`src/rtl/rr_priority_arbiter_pkg.sv`:
```
// Shared constants and state type for the clocked round-robin / fixed-priority arbiter.
package rr_priority_arbiter_pkg;

  localparam logic MODE_FIXED = 1'b0;
  localparam logic MODE_RR    = 1'b1;

  typedef enum logic {
    IDLE  = 1'b0,
    GRANT = 1'b1
  } state_t;

endpackage

```
`src/rtl/rr_priority_arbiter_if.sv`:
```
// Request/grant bundle between the requesters (master) and the arbiter (slave).
interface rr_priority_arbiter_if #(
  parameter int N = 8
) ();
  import rr_priority_arbiter_pkg::*;

  logic [N-1:0]         req;
  logic                 mode;
  logic [N-1:0]         gnt;
  logic                 gnt_valid;
  logic [$clog2(N)-1:0] gnt_id;

  modport master (
    output req,
    output mode,
    input  gnt,
    input  gnt_valid,
    input  gnt_id
  );

  modport slave (
    input  req,
    input  mode,
    output gnt,
    output gnt_valid,
    output gnt_id
  );

endinterface

```
`src/rtl/rr_priority_arbiter_pick.sv`:
```
// Combinational winner search: first set bit of cand at or after start, wrapping N-1 -> 0.
module rr_pick
  import rr_priority_arbiter_pkg::*;
#(
  parameter int N  = 8,
  parameter int IW = $clog2(N)
) (
  input  logic [N-1:0]  cand,
  input  logic [IW-1:0] start,
  output logic          found,
  output logic [N-1:0]  onehot,
  output logic [IW-1:0] idx
);

  logic [2*N-1:0] dbl_s;
  logic [2*N-1:0] masked_s;
  logic           hit_s;

  assign dbl_s = {cand, cand};

  // Drop bits below start in the doubled vector; the upper copy supplies the wrap-around.
  always_comb begin
    masked_s = '0;
    for (int i = 0; i < 2*N; i++) begin
      masked_s[i] = dbl_s[i] & (i >= int'(start));
    end
  end

  // Lowest surviving bit wins; its position folds back into 0..N-1.
  always_comb begin
    found = 1'b0;
    idx   = '0;
    hit_s = 1'b0;
    for (int i = 0; i < 2*N; i++) begin
      hit_s = !found && masked_s[i];
      idx   = hit_s ? IW'(i % N) : idx;
      found = found | masked_s[i];
    end
  end

  assign onehot = found ? ({{(N-1){1'b0}}, 1'b1} << idx) : '0;

endmodule

```
`src/rtl/rr_priority_arbiter.sv`:
```
// Clocked N-way arbiter: registered one-hot grant, fixed or round-robin selection,
// grant lock while the owner requests, and an optional bounded hold time.
module rr_priority_arbiter
  import rr_priority_arbiter_pkg::*;
#(
  parameter int N        = 8,
  parameter int MAX_HOLD = 16,
  parameter int IW       = $clog2(N),
  parameter int CW       = (MAX_HOLD > 0) ? $clog2(MAX_HOLD + 1) : 1
) (
  input logic                  clk,
  input logic                  rst,
  rr_priority_arbiter_if.slave bus
);

  localparam logic [CW-1:0] CNT_ONE  = CW'(1'b1);
  localparam logic [CW-1:0] HOLD_LIM = CW'(MAX_HOLD);

  state_t        state_r;
  logic [IW-1:0] owner_r;
  logic [IW-1:0] ptr_r;
  logic [CW-1:0] cnt_r;
  logic [N-1:0]  gnt_r;
  logic          gnt_valid_r;

  logic [N-1:0]  owner_oh_s;
  logic          owner_req_s;
  logic          expired_s;
  logic          hold_s;
  logic          regrant_s;
  logic [N-1:0]  cand_s;
  logic [IW-1:0] start_s;
  logic          win_found_s;
  logic [N-1:0]  win_oh_s;
  logic [IW-1:0] win_idx_s;

  function automatic logic [IW-1:0] ptr_after(input logic [IW-1:0] w);
    if (int'(w) == N - 1) begin
      return '0;
    end else begin
      return w + IW'(1'b1);
    end
  endfunction

  assign owner_oh_s  = {{(N-1){1'b0}}, 1'b1} << owner_r;
  assign owner_req_s = (state_r == GRANT) && bus.req[owner_r];

  // Arbitration inputs: on expiry the current owner is excluded so others get a turn.
  always_comb begin
    if (MAX_HOLD != 0) begin
      expired_s = (cnt_r >= HOLD_LIM);
    end else begin
      expired_s = 1'b0;
    end
    hold_s    = owner_req_s && !expired_s;
    regrant_s = owner_req_s && expired_s;
    if (regrant_s) begin
      cand_s = bus.req & ~owner_oh_s;
    end else begin
      cand_s = bus.req;
    end
    start_s = (bus.mode == MODE_RR) ? ptr_r : '0;
  end

  rr_pick #(.N(N), .IW(IW)) u_pick (
    .cand   (cand_s),
    .start  (start_s),
    .found  (win_found_s),
    .onehot (win_oh_s),
    .idx    (win_idx_s)
  );

  // FSM, hold counter, RR pointer and registered grant outputs.
  always_ff @(posedge clk) begin
    if (rst) begin
      state_r     <= IDLE;
      owner_r     <= '0;
      ptr_r       <= '0;
      cnt_r       <= '0;
      gnt_r       <= '0;
      gnt_valid_r <= 1'b0;
    end else if (hold_s) begin
      cnt_r <= cnt_r + CNT_ONE;
    end else if (win_found_s) begin
      state_r     <= GRANT;
      owner_r     <= win_idx_s;
      gnt_r       <= win_oh_s;
      gnt_valid_r <= 1'b1;
      cnt_r       <= CNT_ONE;
      if (bus.mode == MODE_RR) begin
        ptr_r <= ptr_after(win_idx_s);
      end else begin
        ptr_r <= ptr_r;
      end
    end else if (regrant_s) begin
      // Nobody else wants the resource: owner keeps it with a fresh hold window.
      cnt_r <= CNT_ONE;
      if (bus.mode == MODE_RR) begin
        ptr_r <= ptr_after(owner_r);
      end else begin
        ptr_r <= ptr_r;
      end
    end else begin
      state_r     <= IDLE;
      owner_r     <= '0;
      cnt_r       <= '0;
      gnt_r       <= '0;
      gnt_valid_r <= 1'b0;
    end
  end

  assign bus.gnt       = gnt_r;
  assign bus.gnt_valid = gnt_valid_r;
  assign bus.gnt_id    = owner_r;

endmodule

```
`src/flat_wrapper.sv`:
```
// flat-port wrapper written by rule: the top's interface ports become plain ports
module rr_priority_arbiter_flat import rr_priority_arbiter_pkg::*;
#(
  parameter int N        = 8,
  parameter int MAX_HOLD = 16,
  parameter int IW       = $clog2(N),
  parameter int CW       = (MAX_HOLD > 0) ? $clog2(MAX_HOLD + 1) : 1
)
  (clk, rst, bus_req, bus_mode, bus_gnt, bus_gnt_valid, bus_gnt_id);
  rr_priority_arbiter_if #(.N(N)) bus_i ();
  input logic clk;
  input logic rst;
  input wire logic [$bits(bus_i.req)-1:0] bus_req;
  input wire logic [$bits(bus_i.mode)-1:0] bus_mode;
  output wire logic [$bits(bus_i.gnt)-1:0] bus_gnt;
  output wire logic [$bits(bus_i.gnt_valid)-1:0] bus_gnt_valid;
  output wire logic [$bits(bus_i.gnt_id)-1:0] bus_gnt_id;
  assign bus_i.req = bus_req;
  assign bus_i.mode = bus_mode;
  assign bus_gnt = bus_i.gnt;
  assign bus_gnt_valid = bus_i.gnt_valid;
  assign bus_gnt_id = bus_i.gnt_id;
  rr_priority_arbiter #(.N(N), .MAX_HOLD(MAX_HOLD), .IW(IW), .CW(CW)) u_core (.clk(clk), .rst(rst), .bus(bus_i));
endmodule
```
`config.mk`:
```
export PLATFORM = asap7
export DESIGN_NAME = rr_priority_arbiter_flat
export DESIGN_NICKNAME = d
export VERILOG_FILES = /design/src/rtl/rr_priority_arbiter_pkg.sv /design/src/rtl/rr_priority_arbiter_if.sv /design/src/rtl/rr_priority_arbiter_pick.sv /design/src/rtl/rr_priority_arbiter.sv /design/src/flat_wrapper.sv
export SDC_FILE = /design/constraint.sdc
export NUM_CORES = 1
export LEC_CHECK = 0
export ABC_AREA = 0
export BUFFER_PORTS_ARGS = -buffer_cell BUFx2_ASAP7_75t_R
export CAP_MARGIN = 20
export CORE_ASPECT_RATIO = 1.75
export CORE_MARGIN = 1
export CORE_UTILIZATION = 59
export CORNER = WC
export CTS_CLUSTER_DIAMETER = 10
export DETAILED_ROUTE_END_ITERATION = 6
export HOLD_SLACK_MARGIN = 5.0
export PLACE_DENSITY = 0.9
export SLEW_MARGIN = 20
export SYNTH_ARGS = -nofsm -noshare
export SYNTH_HDL_FRONTEND = slang
export SYNTH_SLANG_ARGS = --single-unit
```
`constraint.sdc`:
```
# times in ps, capacitances in fF
create_clock -name clk -period 698 [get_ports clk]
set_input_delay 104.7 -clock clk [delete_from_list [all_inputs] [get_ports clk]]
set_output_delay 104.7 -clock clk [all_outputs]
set_load 1 [all_outputs]
```
# After elaboration in Yosys (flattened, before gate mapping)
# Cells that the tools add are included.
op_classes:
  add_sub_neg: 3
  n_mul: 0
  div_mod_pow: 0
  order_cmp: 9
  n_eq_ne: 5
  shifts: 2
  mux: 34
  bitwise_logic: 25
  n_reduce_logical: 37
ops:
  columns: ["operator", "count"]
  rows:
  - ["$mux W3", 21]
  - ["$mux W8", 3]
  - ["$logic_and A1 B1 Y1", 18]
  - ["$logic_not A1 Y1", 16]
  - ["$shl A1 B3 Y8 const A", 2]
  - ["$or A1 B1 Y1", 15]
  - ["$mux W5", 2]
  - ["$ge A3 B3 Y1 const A", 3]
  - ["$and A8 B8 Y8", 1]
  - ["$not A8 Y8", 1]
  - ["$and A1 B1 Y1", 7]
  - ["$add A3 B1 Y3 const B", 2]
  - ["$eq A3 B1 Y1 const B", 2]
  - ["$ge A1 B3 Y1 const A", 2]
  - ["$ge A2 B3 Y1 const A", 2]
  - ["$ne A2 B2 Y1 const B", 3]
  - ["$add A5 B1 Y5 const B", 1]
  - ["$ge A5 B5 Y1 const B", 1]
  - ["$mux W1", 5]
  - ["$lt A3 B4 Y1 const B", 1]
  - ["$mux W2", 2]
  - ["$reduce_and A4 Y1", 1]
  - ["$bmux W1 S3", 1]
  - ["$reduce_and A2 Y1", 1]
  - ["other kinds (2)", 2]
word_totals:
  register_bits: 20
  latchBits: 0
  ram_bits: 0
  romBits: 0
  input_bits: 11
  output_inout_bits: 12
  word_cells: 120
  memories: 0

# Depth between registers and ports, before layout
# Gate-level depths: netlist of run 1.
logic_depth:
  ltp_word: 27
  mapped_depth: 13
  mapped_depth_nobuf: 9

# Hierarchy
# A second synthesis of run 1 with hierarchy kept.
hier_totals:
  cells_unflattened: 209
  hier_area_um2: 23.838
by_module_without_submodules:
  columns: ["mod", "n_inst", "cells_per_inst", "area_per_inst_um2", "seq_area_each_um2"]
  rows:
  - ["rr_priority_arbiter", 1, 146, 18.065, 5.832]
  - ["rr_pick", 1, 63, 5.774, 0.000]

# Worst setup path after synthesis of run 1
# No wires, ideal clock.
synth_path:
  path_kind: "register -> register"
  start: "reg u_core.owner_r[2] (netlist: u_core.bus.gnt_id[2])"
  end: "reg u_core.ptr_r[1]"
  setup_time_ps: 7.9
  t_arrival_ps: 642.0
  required_time_ps: 690.1
  setup_slack_ps: 48.1
  path_stages_with_launch: 11
  path_buffers: 1
  synth_period_minus_slack_ps: 649.9
  cell_sequence: "DFFHQNx1 -> AND2x2 -> OA211x2 -> AOI211x1 -> AO221x1 -> AND4x2 -> AND4x2 -> AOI221x1 -> XNOR2x1 -> OA211x2 -> BUFx6f"
synth_via:
  elab_chain_cells: 27
  elab_cells_between_ends: 90
  cone_classes: "add/sub (1); eq/ne (4); shift (1); mux (24); bitwise (25); reduce/logical (35)"
synth_rtl:
  columns: ["item", "line", "text"]
  rows:
  - ["from (decl)", "rr_priority_arbiter.sv:20", "logic [IW-1:0] owner_r;"]
  - ["from (signal assigned)", "rr_priority_arbiter.sv:86", "owner_r <= win_idx_s;"]
  - ["$bmux W1 S3", "rr_priority_arbiter.sv:46", "assign owner_req_s = (state_r == GRANT) && bus.req[owner_r];"]
  - ["$mux W1 (not written as such)", "rr_priority_arbiter.sv:46", null]
  - ["$logic_and A1 B1 Y1", "rr_priority_arbiter.sv:46", null]
  - ["$logic_and A1 B1 Y1", "rr_priority_arbiter.sv:56", "regrant_s = owner_req_s && expired_s;"]
  - ["$mux W8", "rr_priority_arbiter.sv:57", "if (regrant_s) begin"]
  - ["$and A1 B1 Y1", "rr_priority_arbiter_pick.sv:25", "masked_s[i] = dbl_s[i] & (i >= int'(start));"]
  - ["$logic_not A1 Y1 or $or A1 B1 Y1 (tied branches)", "rr_priority_arbiter_pick.sv:35, rr_priority_arbiter_pick.sv:37", null]
  - ["$logic_and A1 B1 Y1, or another cell as far along", "rr_priority_arbiter_pick.sv:35", "hit_s = !found && masked_s[i];"]
  - ["$mux W1, or another cell as far along", "rr_priority_arbiter_pick.sv:36", "idx = hit_s ? IW'(i % N) : idx;"]
  - ["$mux W2, or another cell as far along (2 in a row)", "rr_priority_arbiter_pick.sv:36", null]
  - ["$mux W3, or another cell as far along (10 in a row)", "rr_priority_arbiter_pick.sv:36", null]
  - ["$mux W3 or $logic_and A1 B1 Y1 (tied branches)", "rr_priority_arbiter_pick.sv:36, rr_priority_arbiter_pick.sv:35", null]
  - ["$mux W3", "rr_priority_arbiter_pick.sv:36", null]
  - ["$add A3 B1 Y3 or $eq A3 B1 Y1 (tied branches)", "rr_priority_arbiter.sv:41, rr_priority_arbiter.sv:38", null]
  - ["$mux W3", "rr_priority_arbiter.sv:38", "if (int'(w) == N - 1) begin"]
  - ["$mux W3", "rr_priority_arbiter.sv:90", "if (bus.mode == MODE_RR) begin"]
  - ["$mux W3", "rr_priority_arbiter.sv:84", "end else if (win_found_s) begin"]
  - ["to (signal assigned)", "rr_priority_arbiter.sv:91", "ptr_r <= ptr_after(win_idx_s);"]
  - ["to (signal assigned)", "rr_priority_arbiter.sv:93", "ptr_r <= ptr_r;"]
  - ["to (signal assigned)", "rr_priority_arbiter.sv:99", "ptr_r <= ptr_after(owner_r);"]
  - ["to (decl)", "rr_priority_arbiter.sv:21", "logic [IW-1:0] ptr_r;"]
# Several ways; a longest one is shown, not always the timed one. The select of a mux whose other input is x is not followed.
# A chain may end at the register's enable or synchronous reset.

# Final worst setup path of run 1
layout_path:
  start: "reg u_core.owner_r[1] (netlist: u_core.bus.gnt_id[1])"
  end: "reg u_core.gnt_r[3] (netlist: u_core.bus.gnt[3])"
layout_via:
  elab_chain_cells: 25
  elab_cells_between_ends: 81
  cone_classes: "eq/ne (1); shift (2); mux (19); bitwise (25); reduce/logical (34)"
layout_rtl:
  columns: ["item", "line", "text"]
  rows:
  - ["$bmux W1 S3", "rr_priority_arbiter.sv:46", null]
  - ["$mux W1 (not written as such)", "rr_priority_arbiter.sv:46", null]
  - ["$logic_and A1 B1 Y1", "rr_priority_arbiter.sv:46", null]
  - ["$logic_and A1 B1 Y1", "rr_priority_arbiter.sv:56", null]
  - ["$mux W8", "rr_priority_arbiter.sv:57", null]
  - ["$and A1 B1 Y1", "rr_priority_arbiter_pick.sv:25", null]
  - ["$logic_not A1 Y1 or $or A1 B1 Y1 (tied branches)", "rr_priority_arbiter_pick.sv:35, rr_priority_arbiter_pick.sv:37", null]
  - ["$logic_and A1 B1 Y1, or another cell as far along", "rr_priority_arbiter_pick.sv:35", null]
  - ["$mux W1, or another cell as far along", "rr_priority_arbiter_pick.sv:36", null]
  - ["$mux W2, or another cell as far along (2 in a row)", "rr_priority_arbiter_pick.sv:36", null]
  - ["$mux W3, or another cell as far along (10 in a row)", "rr_priority_arbiter_pick.sv:36", null]
  - ["$mux W3 or $logic_and A1 B1 Y1 (tied branches)", "rr_priority_arbiter_pick.sv:36, rr_priority_arbiter_pick.sv:35", null]
  - ["$mux W3", "rr_priority_arbiter_pick.sv:36", null]
  - ["$shl A1 B3 Y8", "rr_priority_arbiter_pick.sv:41", "assign onehot = found ? ({{(N-1){1'b0}}, 1'b1} << idx) : '0;"]
  - ["$mux W8", "rr_priority_arbiter.sv:84", null]
  - ["to (signal assigned)", "rr_priority_arbiter.sv:87", "gnt_r <= win_oh_s;"]
  - ["to (decl)", "rr_priority_arbiter.sv:23", "logic [N-1:0] gnt_r;"]
# Several ways; a longest one is shown, not always the timed one. The select of a mux whose other input is x is not followed.

==> summary.md, run 1 <==
| Metric | Value |
|---|---|
| Residual DRC count | 0 |
| Hold buffer count at CTS | 0 |
| Crit share post-route | 98.14% |
| Die outline height | 10.73 um |
| Mapped Nets | 242 |
| Share of cells above drive strength 1 | 36.82% |
| YS warnings | 1 |
| Sequential share of power | 38.0% |
| Gate power share | 46.1% |
| Placed Area | 28.97 um2 |
| Die area | 75.02 um2 |
| Seq/Total Area, Yosys | 22.68% |
| Largest net degree at the start of global routing | 14 |
| GPL Wtd Cong | ~0.54 |
| M3 routed WL | 324 um |
| Worst-case clock buffer depth | 2 |
| Initial Util | 60.58% |
| Slowest CP cell | DFFHQNx1 |
| Cell variety after synth | 37 |
| Worst-path clk slew | around 53 ps |
| Post-synth top area share | between 20 and 25% |
| Top Ports | 23 |
| Final Hold Vio Count | 0 |
| All-layer global routing usage | 9.318% |
| Clk_skew | 6.136 ps |
| Post-CTS setup buffers | 0 |
| Crit path capture type | flop |
| Max Freq | roughly 1500 MHz |
| Core area | 42.46 um2 |
| Final nets | 270 |
| Most common cell after layout, fill and taps aside | BUFx2 |
| Avg Vias per Cell | 6.820 |
| Crit path time final | between 600 and 700 ps |
| Internal reg-to-reg setup slack | ~13 ps |
| Max_cap viols | 0 |
| First drt pass iteration count | 3 |
| CP startpoint kind | flop |
| Int Power | 0.00005328 W |
| Final Cell Area | 29.45 um2 |
| Via count of the routed design | 2196 |
| DR WL/cell | approximately 1.7 um |
| Die Width | 6.990 um |
| Endpoints failing setup | 0 |
| P_sw | 0.00003228 W |
| Skew-Pair Late Insertion Delay | 70 ps |
| Hold Path Class | input port to flop |
| Switching Share | 37.58% |
| Wl on M2 | 182 um |
| Slowest stage delay, CP | between 100 and 150 ps |
| DRT iter0 DRCs | 55 |
| Reg2reg end | u_core.bus.gnt[3] |
| Synth area leader | DFFHQNx1 |
| Tot Pwr | 0.00008589 W |
| Cell Area, Synth | 25.72 um2 |
| Row count | 32 |
| CP Capture Point | u_core.bus.gnt[3] |
| Critical Path AT | approximately 740 ps |
| First-pass GRT wire length | slightly below 900 um |
| Pwr dens | 2916 nW/um2 |
| CP max FO | 8 |
| Slew Limit Fails | 0 |
| CP Class | flop to flop |
| HPWL Detailed | ~460 um |
| Setup TNS | 0 ps |
| Cts repair resizes | 0 |
| Htree depth | 1 |
| Pleak | 330.8 nW |
| CTS tree | built |
| Mapped Avg Cell Area | 0.1113 um2 |
| Crit path from | u_core.bus.gnt_id[1] |
| Global route overflow | 0 |
| Clock sinks | 20 |
| Vias in the first global route | about 2.0k |
| Mapped Cells | between 200 and 250 |
| M4 wire length | between 30 and 40 um |
| RR Startpoint | u_core.bus.gnt_id[1] |
| Relative slew slack | 64.82% |
| Worst EP required | ~750 ps |
| Routed WL | approximately 560 um |
| Synth top area cells | DFFHQNx1 23%, NAND2x1 9.9%, AO21x1 5.4% |
| Clock power frac | between 10% and 20% |
| Slew of the pin with the lowest slew margin | 112.6 ps |
| N_diodes | 0 |
| Status | finished, final reports clean |
| CTS root buf | BUFx2 |
| Synth-to-layout area growth | 14.51% |
| DRT antenna net count | 0 |
| Peak VDD IR | 1059 uV |
| Port bufs | 22 |
| Yosys reg bits | 20 |
| Number of buffers created by CTS | 3 |
| Crit path cell chain | BUFx2 -> NAND2x1 -> OA211x2 -> OR4x2 -> NAND2x1 -> AND4x2 -> AND4x2 -> AOI221x1 -> BUFx2 -> NOR3x1 -> AO32x1 |
| Cells on worst reg2reg path | 11 |
| Most frequent cells in the layout | 40 x BUFx2, 29 x INVx1, 29 x NAND2x1 |
==> flip-flops by register name, summed over array words and instances (netlist names) <==
name / flops
u_core.bus.gnt_id: 3
u_core.bus.gnt: 8
u_core.state_r: 1
u_core.cnt_r: 5
u_core.ptr_r: 3
==> worst max-delay path, delay by kind of cell (launching register included) <==
kind | cells | cell delay (ps)
AOI/OAI and AO/OA | 3 | 158
buffers and inverters | 2 | 104
and+or+nand+nor | 6 | 285
DFF | 1 | 120
==> routing by layer <==
metal / vias to the layer above / track usage [%] / part of all wire, %
M7: - / 0 / 0
M4: 17 / 1.430 / 6.9
M5: 0 / 2.793 / 2.8
M1: 866 / - / -
M2: 1185 / 16.91 / 32
M6: 0 / 0 / 0
M3: 128 / 23.11 / 58
==> kinds of logic (layout without fill, tap and decap cells) <==
group	count (synthesis)	count (layout)	synth area share (%)
and+or+nand+nor	95	95	34.69
AOI/OAI and AO/OA	67	67	30.10
buffers and inverters	45	72	9.977
DFF	20	20	22.68
xor gates and xnor gates	4	4	2.551
==> cells in the mapped netlist <==
cell type / n
BUFx5: 1
AO21x1: 16
AOI221x1: 1
AND4x2: 3
OR2x4: 1
BUFx3: 2
NAND2x1: 29
OAI22x1: 2
AND2x2: 13
AND4x1: 3
OR3x1: 7
AO32x1: 5
OAI21x1: 3
NOR3x1: 2
INVx2: 1
INVx1: 29
INVx3: 1
OA21x2: 11
AOI211x1: 3
AOI22x1: 1
DFFHQNx1: 20
XNOR2x2: 1
BUFx6f: 1
AND5x1: 1
AND3x1: 11
NOR2x1: 10
XNOR2x1: 1
OR4x2: 5
OR5x1: 3
OA211x2: 10
XOR2x2: 2
OR2x2: 4
OR4x1: 3
AO221x1: 4
BUFx2: 10
AO221x2: 2
AOI21x1: 9
==> power groups by stage <==
stage | clock, W | sequential, W | combinational [W]
2_1_floorplan | 0 | 0.0000337 | 0.0000326
3_3_place_gp | 0 | 0.0000338 | 0.0000382
3_5_place_dp | 0 | 0.0000338 | 0.0000385
4_1_cts | 0.0000137 | 0.0000327 | 0.0000386
5_1_grt | 0.0000147 | 0.0000328 | 0.0000410
6_report | 0.0000137 | 0.0000326 | 0.0000396
==> final cells by class <==
cell class / instances / area, um2
multi-input combinational: 166 / 17.32
fill: 241 / 13.01
sequential: 20 / 5.832
timing repair buffer: 37 / 2.697
tap: 64 / 1.866
inverter: 31 / 1.400
clock buffer: 4 / 0.3353
==> how the worst min path moves through the flow <==
| stage | startpoint | slack [ps] | endpoint | cells past startpoint |
|---|---|---|---|---|
| floorplan | u_core.bus.gnt[0] | 75 | u_core.bus.gnt[0] | 1 |
| global placement | u_core.bus.gnt[0] | 77 | u_core.bus.gnt[0] | 1 |
| detailed placement | u_core.bus.gnt[2] | 79 | u_core.bus.gnt[2] | 1 |
| CTS | rst | 57 | u_core.bus.gnt[4] | 2 |
| global route | rst | 54 | u_core.bus.gnt[4] | 2 |
| finish | rst | 57 | u_core.bus.gnt[4] | 2 |
==> through the flow <==
step | std cells | util [%] | setup slack (ps) | hold slack, ps
after global placement | 316 | 68.23 | 23.77 | 77.17
after CTS | 320 | 69.02 | 17.43 | 57.12
after global routing | 322 | 69.37 | -0.2739 | 53.79
after floorplan | 231 | - | 48.07 | 74.90
after detailed placement | 316 | 68.23 | 22.67 | 78.66
final | 322 | 69.37 | 12.99 | 56.99
No activity file was read; power rests on OpenSTA's default activity.
==> run 2: changes to the inputs <==
--- a/config.mk
+++ b/config.mk
@@ -16,6 +16,7 @@
 export DETAILED_ROUTE_END_ITERATION = 6
 export HOLD_SLACK_MARGIN = 5.0
 export PLACE_DENSITY = 0.9
+export REMOVE_ABC_BUFFERS = 1
 export SLEW_MARGIN = 20
 export SYNTH_ARGS = -nofsm -noshare
 export SYNTH_HDL_FRONTEND = slang
==> run 2 against run 1 <==
  * Setup slack better by 10 ps
  * Power down 2.7%
  * Largest cell class unchanged
  * Utilization down 0.93 points
  * Final cell count down 1.9%
  * Critical path depth unchanged
  * Critical endpoint is now u_core.bus.gnt[0]
  * Largest power group unchanged
  * Worst hold slack worse by 1.2 ps
  * Die area unchanged
==> summary.md, run 2 (synthesis gave the netlist of run 1 again) <==
| Metric | Value |
|---|---|
| Max_cap viols | 0 |
| Row count | 32 |
| Max reg flops | 8 |
| Core area | 42.46 um2 |
| Slew of the pin with the lowest slew margin | 113.4 ps |
| Crit share post-route | 96.67% |
| Final nets | 264 |
| Max Freq | 1482 MHz |
| Peak VDD IR | ~1300 uV |
| Final Hold Vio Count | 0 |
| Skew-Pair Late Insertion Delay | 71 ps |
| Clock sinks | 20 |
| Htree depth | 1 |
| Setup TNS | 0 ps |
| Global route overflow | 0 |
| CTS tree | built |
| CTS root buf | BUFx2 |
| Placed Area | about 28 um2 |
| Vias in the first global route | ~2k |
| Relative slew slack | 64.57% |
| Clk_skew | 9.606 ps |
| Routed WL | 512 um |
| CP max FO | 13 |
| Pwr dens | 2877 nW/um2 |
| Critical Path AT | 720 ps |
| RSZ-0062 raised after global routing | false |
| Via count of the routed design | 2091 |
| Number of buffers created by CTS | 3 |
| DR WL/cell | 1.620 um |
| All-layer global routing usage | 8.571% |
| Hold buffer count at CTS | 0 |
| Top Ports | 23 |
| Port bufs | 22 |
| DRT antenna net count | 0 |
| Worst-path clk slew | 58 ps |
| N_diodes | 0 |
| CP Class | flop to flop |
| First drt pass iteration count | 4 |
| Final Cell Area | 29.06 um2 |
| Synth-to-layout area growth | 12.98% |
| DRT iter0 DRCs | 48 |
| Most common cell after layout, fill and taps aside | BUFx2 |
| First-pass GRT wire length | around 850 um |
| HPWL Detailed | 427.8 um |
| Die area | approximately 75 um2 |
| Final Core Density | about two thirds |
| Avg Vias per Cell | about 6.6 |
| Die Width | 6.990 um |
| Most frequent cells in the layout | 33 x BUFx2, 29 x INVx1, 29 x NAND2x1 |
| Largest net degree at the start of global routing | 14 |
| Initial Util | 60.58% |
| DP Worst Slack | 25.63 ps |
| Endpoints failing setup | 0 |
| Final Worst Setup Slack | 23.27 ps |
| Pleak | roughly 330 nW |
| Die outline height | 10.73 um |
| Residual DRC count | 0 |
| Status | finished, final reports clean |
| GPL Wtd Cong | 0.5489 |
| Share of cells above drive strength 1 | 35.71% |
| Worst-case clock buffer depth | 2 |
| CP startpoint kind | flop |
| Crit path time final | 674.7 ps |
| Hold Path Class | input port to flop |
| Slew Limit Fails | 0 |
| Worst EP required | 743 ps |
| Crit path capture type | flop |
[run 2: path summary, 6_finish.rpt]
kind	startpoint	to	slack, ps	cells past startpoint
setup reg to reg	u_core.bus.gnt_id[0]	u_core.bus.gnt[0]	23	11
hold reg to reg	u_core.bus.gnt[2]	u_core.bus.gnt[2]	77	1
setup / recovery	u_core.bus.gnt_id[0]	u_core.bus.gnt[0]	23	11
hold / removal	rst	u_core.bus.gnt[6]	56	2
[run 2: critical path, stage by stage (launching register included)]
cell and delay [ps]:
DFFHQNx1 94, BUFx2 64, INVx2 41, AND2x2 49, AOI211x1 31, BUFx2 48
AOI21x1 31, AOI211x1 37, AND2x2 60, OA21x2 67, OR5x1 92, OAI22x1 29
[run 2: cell type report]
type	count	area, um2
sequential	20	5.847
fill	246	13.40
timing repair buffer	31	2.333
inverter	31	1.400
clock buffer	3	0.2187
tap	64	1.866
clock inverter	1	0.07290
multi-input combinational	166	17.32
[run 2: report_power, final]
| part | leakage, nW | total (W) | switching [W] | internal, W |
|---|---|---|---|---|
| sequential | 54.3 | 0.0000331 | 0.00000290 | 0.0000301 |
| combinational | 267 | 0.0000382 | 0.0000206 | 0.0000173 |
| clock | 3.89 | 0.0000123 | 0.00000831 | 0.00000396 |
| total | 325 | 0.0000836 | 0.0000318 | 0.0000514 |
[run 2: repair_timing]
item	in CTS	in global routing
setup buffers	0	3
setup endpoints to repair	0	3
resized for setup	0	1
[run 2: layer usage]
| layer | up-vias | part of all wire, % | wire, um | GRT usage [%] |
|---|---|---|---|---|
| M1 | 854 | - | - | - |
| M2 | 1092 | 30 | 155 | 14.78 |
| M3 | 122 | 56 | 289 | 20.90 |
| M4 | 23 | 8.4 | 43 | 1.650 |
| M5 | 0 | 4.7 | 24 | 3.575 |
| M6 | 0 | 0 | 0 | 0 |
| M7 | - | 0 | 0 | 0 |
[run 2: through the flow]
| stage | power, W | hold slack, ps | cells |
|---|---|---|---|
| global placement | 0.00007084 | 77.30 | 309 |
| CTS | 0.00008241 | 55.38 | 313 |
| finish | 0.00008359 | 55.78 | 316 |
| global route | 0.00008626 | 54.37 | 316 |
| floorplan | 0.00006347 | 74.89 | 217 |
| detailed placement | 0.00007111 | 78.48 | 309 |
==> run 3: changes to the inputs <==
--- a/config.mk
+++ b/config.mk
@@ -10,14 +10,16 @@
 export CAP_MARGIN = 20
 export CORE_ASPECT_RATIO = 1.75
 export CORE_MARGIN = 1
-export CORE_UTILIZATION = 59
+export CORE_UTILIZATION = 58
 export CORNER = WC
 export CTS_CLUSTER_DIAMETER = 10
 export DETAILED_ROUTE_END_ITERATION = 6
 export HOLD_SLACK_MARGIN = 5.0
-export PLACE_DENSITY = 0.9
+export PLACE_DENSITY = 0.89
 export REMOVE_ABC_BUFFERS = 1
 export SLEW_MARGIN = 20
 export SYNTH_ARGS = -nofsm -noshare
 export SYNTH_HDL_FRONTEND = slang
+export SYNTH_HIERARCHICAL = 1
+export SYNTH_MINIMUM_KEEP_SIZE = 0
 export SYNTH_SLANG_ARGS = --single-unit
==> run 3 against run 2 <==
  * The run now ends with negative setup slack unresolved
  * Clock-buffer cell count unchanged
  * Critical endpoint is now u_core/bus.gnt[6]
  * Synthesized area down 7.3%
  * Clock power up 7%
==> summary.md, run 3 <==
| Metric | Value |
|---|---|
| Status | finished, violations left |
| Failing checks | negative setup slack |
| Switching Share | a little over a third |
| Max Freq | 1224 MHz |
| Die outline height | about 10 um |
| Synth area leader | DFFHQNx1 |
| Pwr dens | 3117 nW/um2 |
| Share of cells above drive strength 1 | 56.74% |
| YS warnings | 34 |
| Mapped Avg Cell Area | 0.1141 um2 |
| Crit path cell chain | BUFx6f -> INVx5 -> AND4x1 -> AOI221x1 -> OR2x2 -> OR3x1 -> OA21x2 -> OR2x2 -> OA211x2 -> OR2x2 -> OR4x1 -> OR2x2 -> BUFx3 -> OA31x2 -> AND2x2 -> OA21x2 |
| Via count of the routed design | between 2k and 2.5k |
| Residual DRC count | 0 |
| Slew of the pin with the lowest slew margin | around 170 ps |
| Hold_ws | 84.88 ps |
| Worst-path clk slew | 61 ps |
| Final Worst Setup Slack | -118.8 ps |
| Most frequent cell after synthesis | INVx1 |
| Cell variety after synth | 43 |
| Row count | 31 |
| Port bufs | 22 |
| Htree depth | 1 |
| Most common cell after layout, fill and taps aside | BUFx2 |
| Relative slew slack | 45.84% |
| Max reg flops | 8 |
| DR WL/cell | 1.509 um |
| Die area | 71.75 um2 |
| CP Class | flop to flop |
| CP max FO | 11 |
| Crit path time final | 816.8 ps |
| Crit path capture type | flop |
| Hold Path Class | input port to flop |
| CP startpoint kind | flop |
| Slew Limit Fails | 0 |
| Worst-case clock buffer depth | 2 |
| Post-synth top area share | 24.46% |
| Gate power share | a little over half |
| Most common library cells after synthesis | 26 x INVx1, 25 x OA21x2, 23 x NOR2x1, 20 x DFFHQNx1, 19 x AND2x2 |
| GPL Wtd Cong | 0.5287 |
| Avg Vias per Cell | 5.977 |
| Most used cell, CP | OR2x2 |
| Global route overflow | 0 |
| Share of flip-flops with an asynchronous set or reset | 0% |
| First drt pass iteration count | 3 |
| Cell Area, Synth | 23.84 um2 |
| RSZ-0062 raised after global routing | true |
| DRT iter0 DRCs | 25 |
| Worst hold path depth | 3 |
| Skew-Pair Late Insertion Delay | 72 ps |
| Cells on worst reg2reg path | 16 |
| All-layer global routing usage | 9.023% |
| Wl on M2 | 157 um |
| Clk_skew | 6.944 ps |
| First-pass GRT wire length | around 850 um |
| Top Ports | 23 |
| Ys flop type | DFFHQNx1 |
| CTS root buf | BUFx2 |
| Initial Util | 59.26% |
| Sequential share of power | 34.4% |
| Final nets | 294 |
| Yosys reg bits | 20 |
| Most frequent cells in the layout | 66 x BUFx2, 26 x INVx1, 25 x OA21x2 |
| Fill count | 190 |
| Crit share post-route | 117.0% |
| Synth top area cells | DFFHQNx1 24%, OA21x2 11%, NOR2x1 8.4% |
| Die Width | roughly 6.8 um |
| Routed WL | 519 um |
| Int Power | 0.00006169 W |
| M3 routed WL | 303 um |
| Slowest stage delay, CP | 105 ps |
| Worst EP required | 772 ps |
| Core area | about 40 um2 |
| Final Hold Vio Count | 0 |
| Slowest CP cell | DFFHQNx1 |
| Critical Path AT | 891 ps |
| Peak VDD IR | between 1500 and 2000 uV |
| Max_cap viols | 0 |
| Clock sinks | 20 |
| Vias in the first global route | 2010 |
| N_diodes | 0 |
| P_sw | between 0.00003 and 0.00004 W |
| CTS tree | built |
| Seq/Total Area, Yosys | 24.46% |
| Largest net degree at the start of global routing | 18 |
| Clock power frac | 13.5% |
| M4 wire length | 36 um |
| Mapped Cells | 209 |
| Synth-to-layout area growth | 30.22% |
| Endpoints failing setup | 16 |
| Final Cell Area | between 30 and 40 um2 |
| HPWL Detailed | 423.6 um |
| Pleak | 400.5 nW |
| Number of buffers created by CTS | 3 |
| DRT antenna net count | 0 |
| Placed Area | between 30 and 40 um2 |
==> run 3: cell count changes after synthesis, sizes merged, moves of 3 or more <==
cell / delta
NAND2: -19
OA21: +14
NOR2: +13
AO21: -10
AND2: +7
AO221: -6
BUF: -6
AOI21: -5
OA211: -4
OR2: +4
AND4: -3
AO32: -3
OR4: -3
==> run 3: cells by family after synthesis <==
logic type             count (synthesis)  synth area share (%)
AO/OA/AOI/OAI                         54                 26.30
flip-flops                            20                 24.46
XOR/XNOR                               3                 2.018
AND/OR/NAND/NOR                       92                 36.39
buffers and inverters                 40                 10.83
==> run 3: through the flow <==
step	TNS [ps]	worst slack (ps)	util [%]	cells	power (W)
after floorplan	-3165	-217.4	-	201	0.00006719
after global placement	-1876	-126.1	75.10	334	0.00008221
after detailed placement	-2087	-138.5	75.10	334	0.00008288
after CTS	-1745	-113.5	76.98	343	0.00009679
after global routing	-2100	-135.5	77.17	344	0.0001001
final	-1838	-118.8	77.17	344	0.00009674
==> run 3: area by class of cell <==
class                           count  area [um2]  share of cell area (%)
Clock buffer                        3      0.2187                  0.7046
Clock inverter                      1     0.07290                  0.2349
Inverter                           32       1.575                   5.073
Multi-Input combinational cell    150       15.51                   49.98
Sequential cell                    20       5.832                   18.79
Tap cell                           62       1.808                   5.824
Timing Repair Buffer               76       6.022                   19.40
==> run 3: repair_timing <==
| item | in CTS | in global routing |
|---|---|---|
| resized for setup | 3 | 0 |
| cloned | 1 | 0 |
| setup buffers | 4 | 1 |
| setup endpoints to repair | 16 | 16 |
| hold buffers | 0 | 0 |
| pin swaps | 15 | 5 |
==> run 3: worst paths after layout <==
kind	endpoint	start	slack, ps
worst min register to register	u_core/cnt_r[3]	u_core/cnt_r[3]	100
worst min-delay path	u_core/bus.gnt_valid	rst	85
worst max register to register	u_core/bus.gnt[6]	u_core/bus.gnt_id[1]	-119
worst max-delay path	u_core/bus.gnt[6]	u_core/bus.gnt_id[1]	-119
==> run 3: routing by layer <==
metal / share of wire [%] / up-vias / track usage, %
M4: 6.9 / 27 / 2.310
M5: 4.4 / 0 / 3.531
M1: - / 849 / -
M2: 30 / 1073 / 14.80
M7: 0 / - / 0
M6: 0 / 0 / 0
M3: 58 / 107 / 22.33
==> run 3: critical path, delay by kind of cell (launching register included) <==
kind	cells	cell delay, ps
and+or+nand+nor	8	377
DFF	1	105
AOI/OAI and AO/OA	5	236
buffers and inverters	3	97
==> run 3: power by group through the flow <==
stage          Combinational, W  Clock [W]  Sequential, W
2_1_floorplan         0.0000318          0      0.0000354
3_3_place_gp          0.0000478          0      0.0000344
3_5_place_dp          0.0000484          0      0.0000344
4_1_cts               0.0000499  0.0000136      0.0000333
5_1_grt               0.0000525  0.0000142      0.0000335
6_report              0.0000503  0.0000131      0.0000333
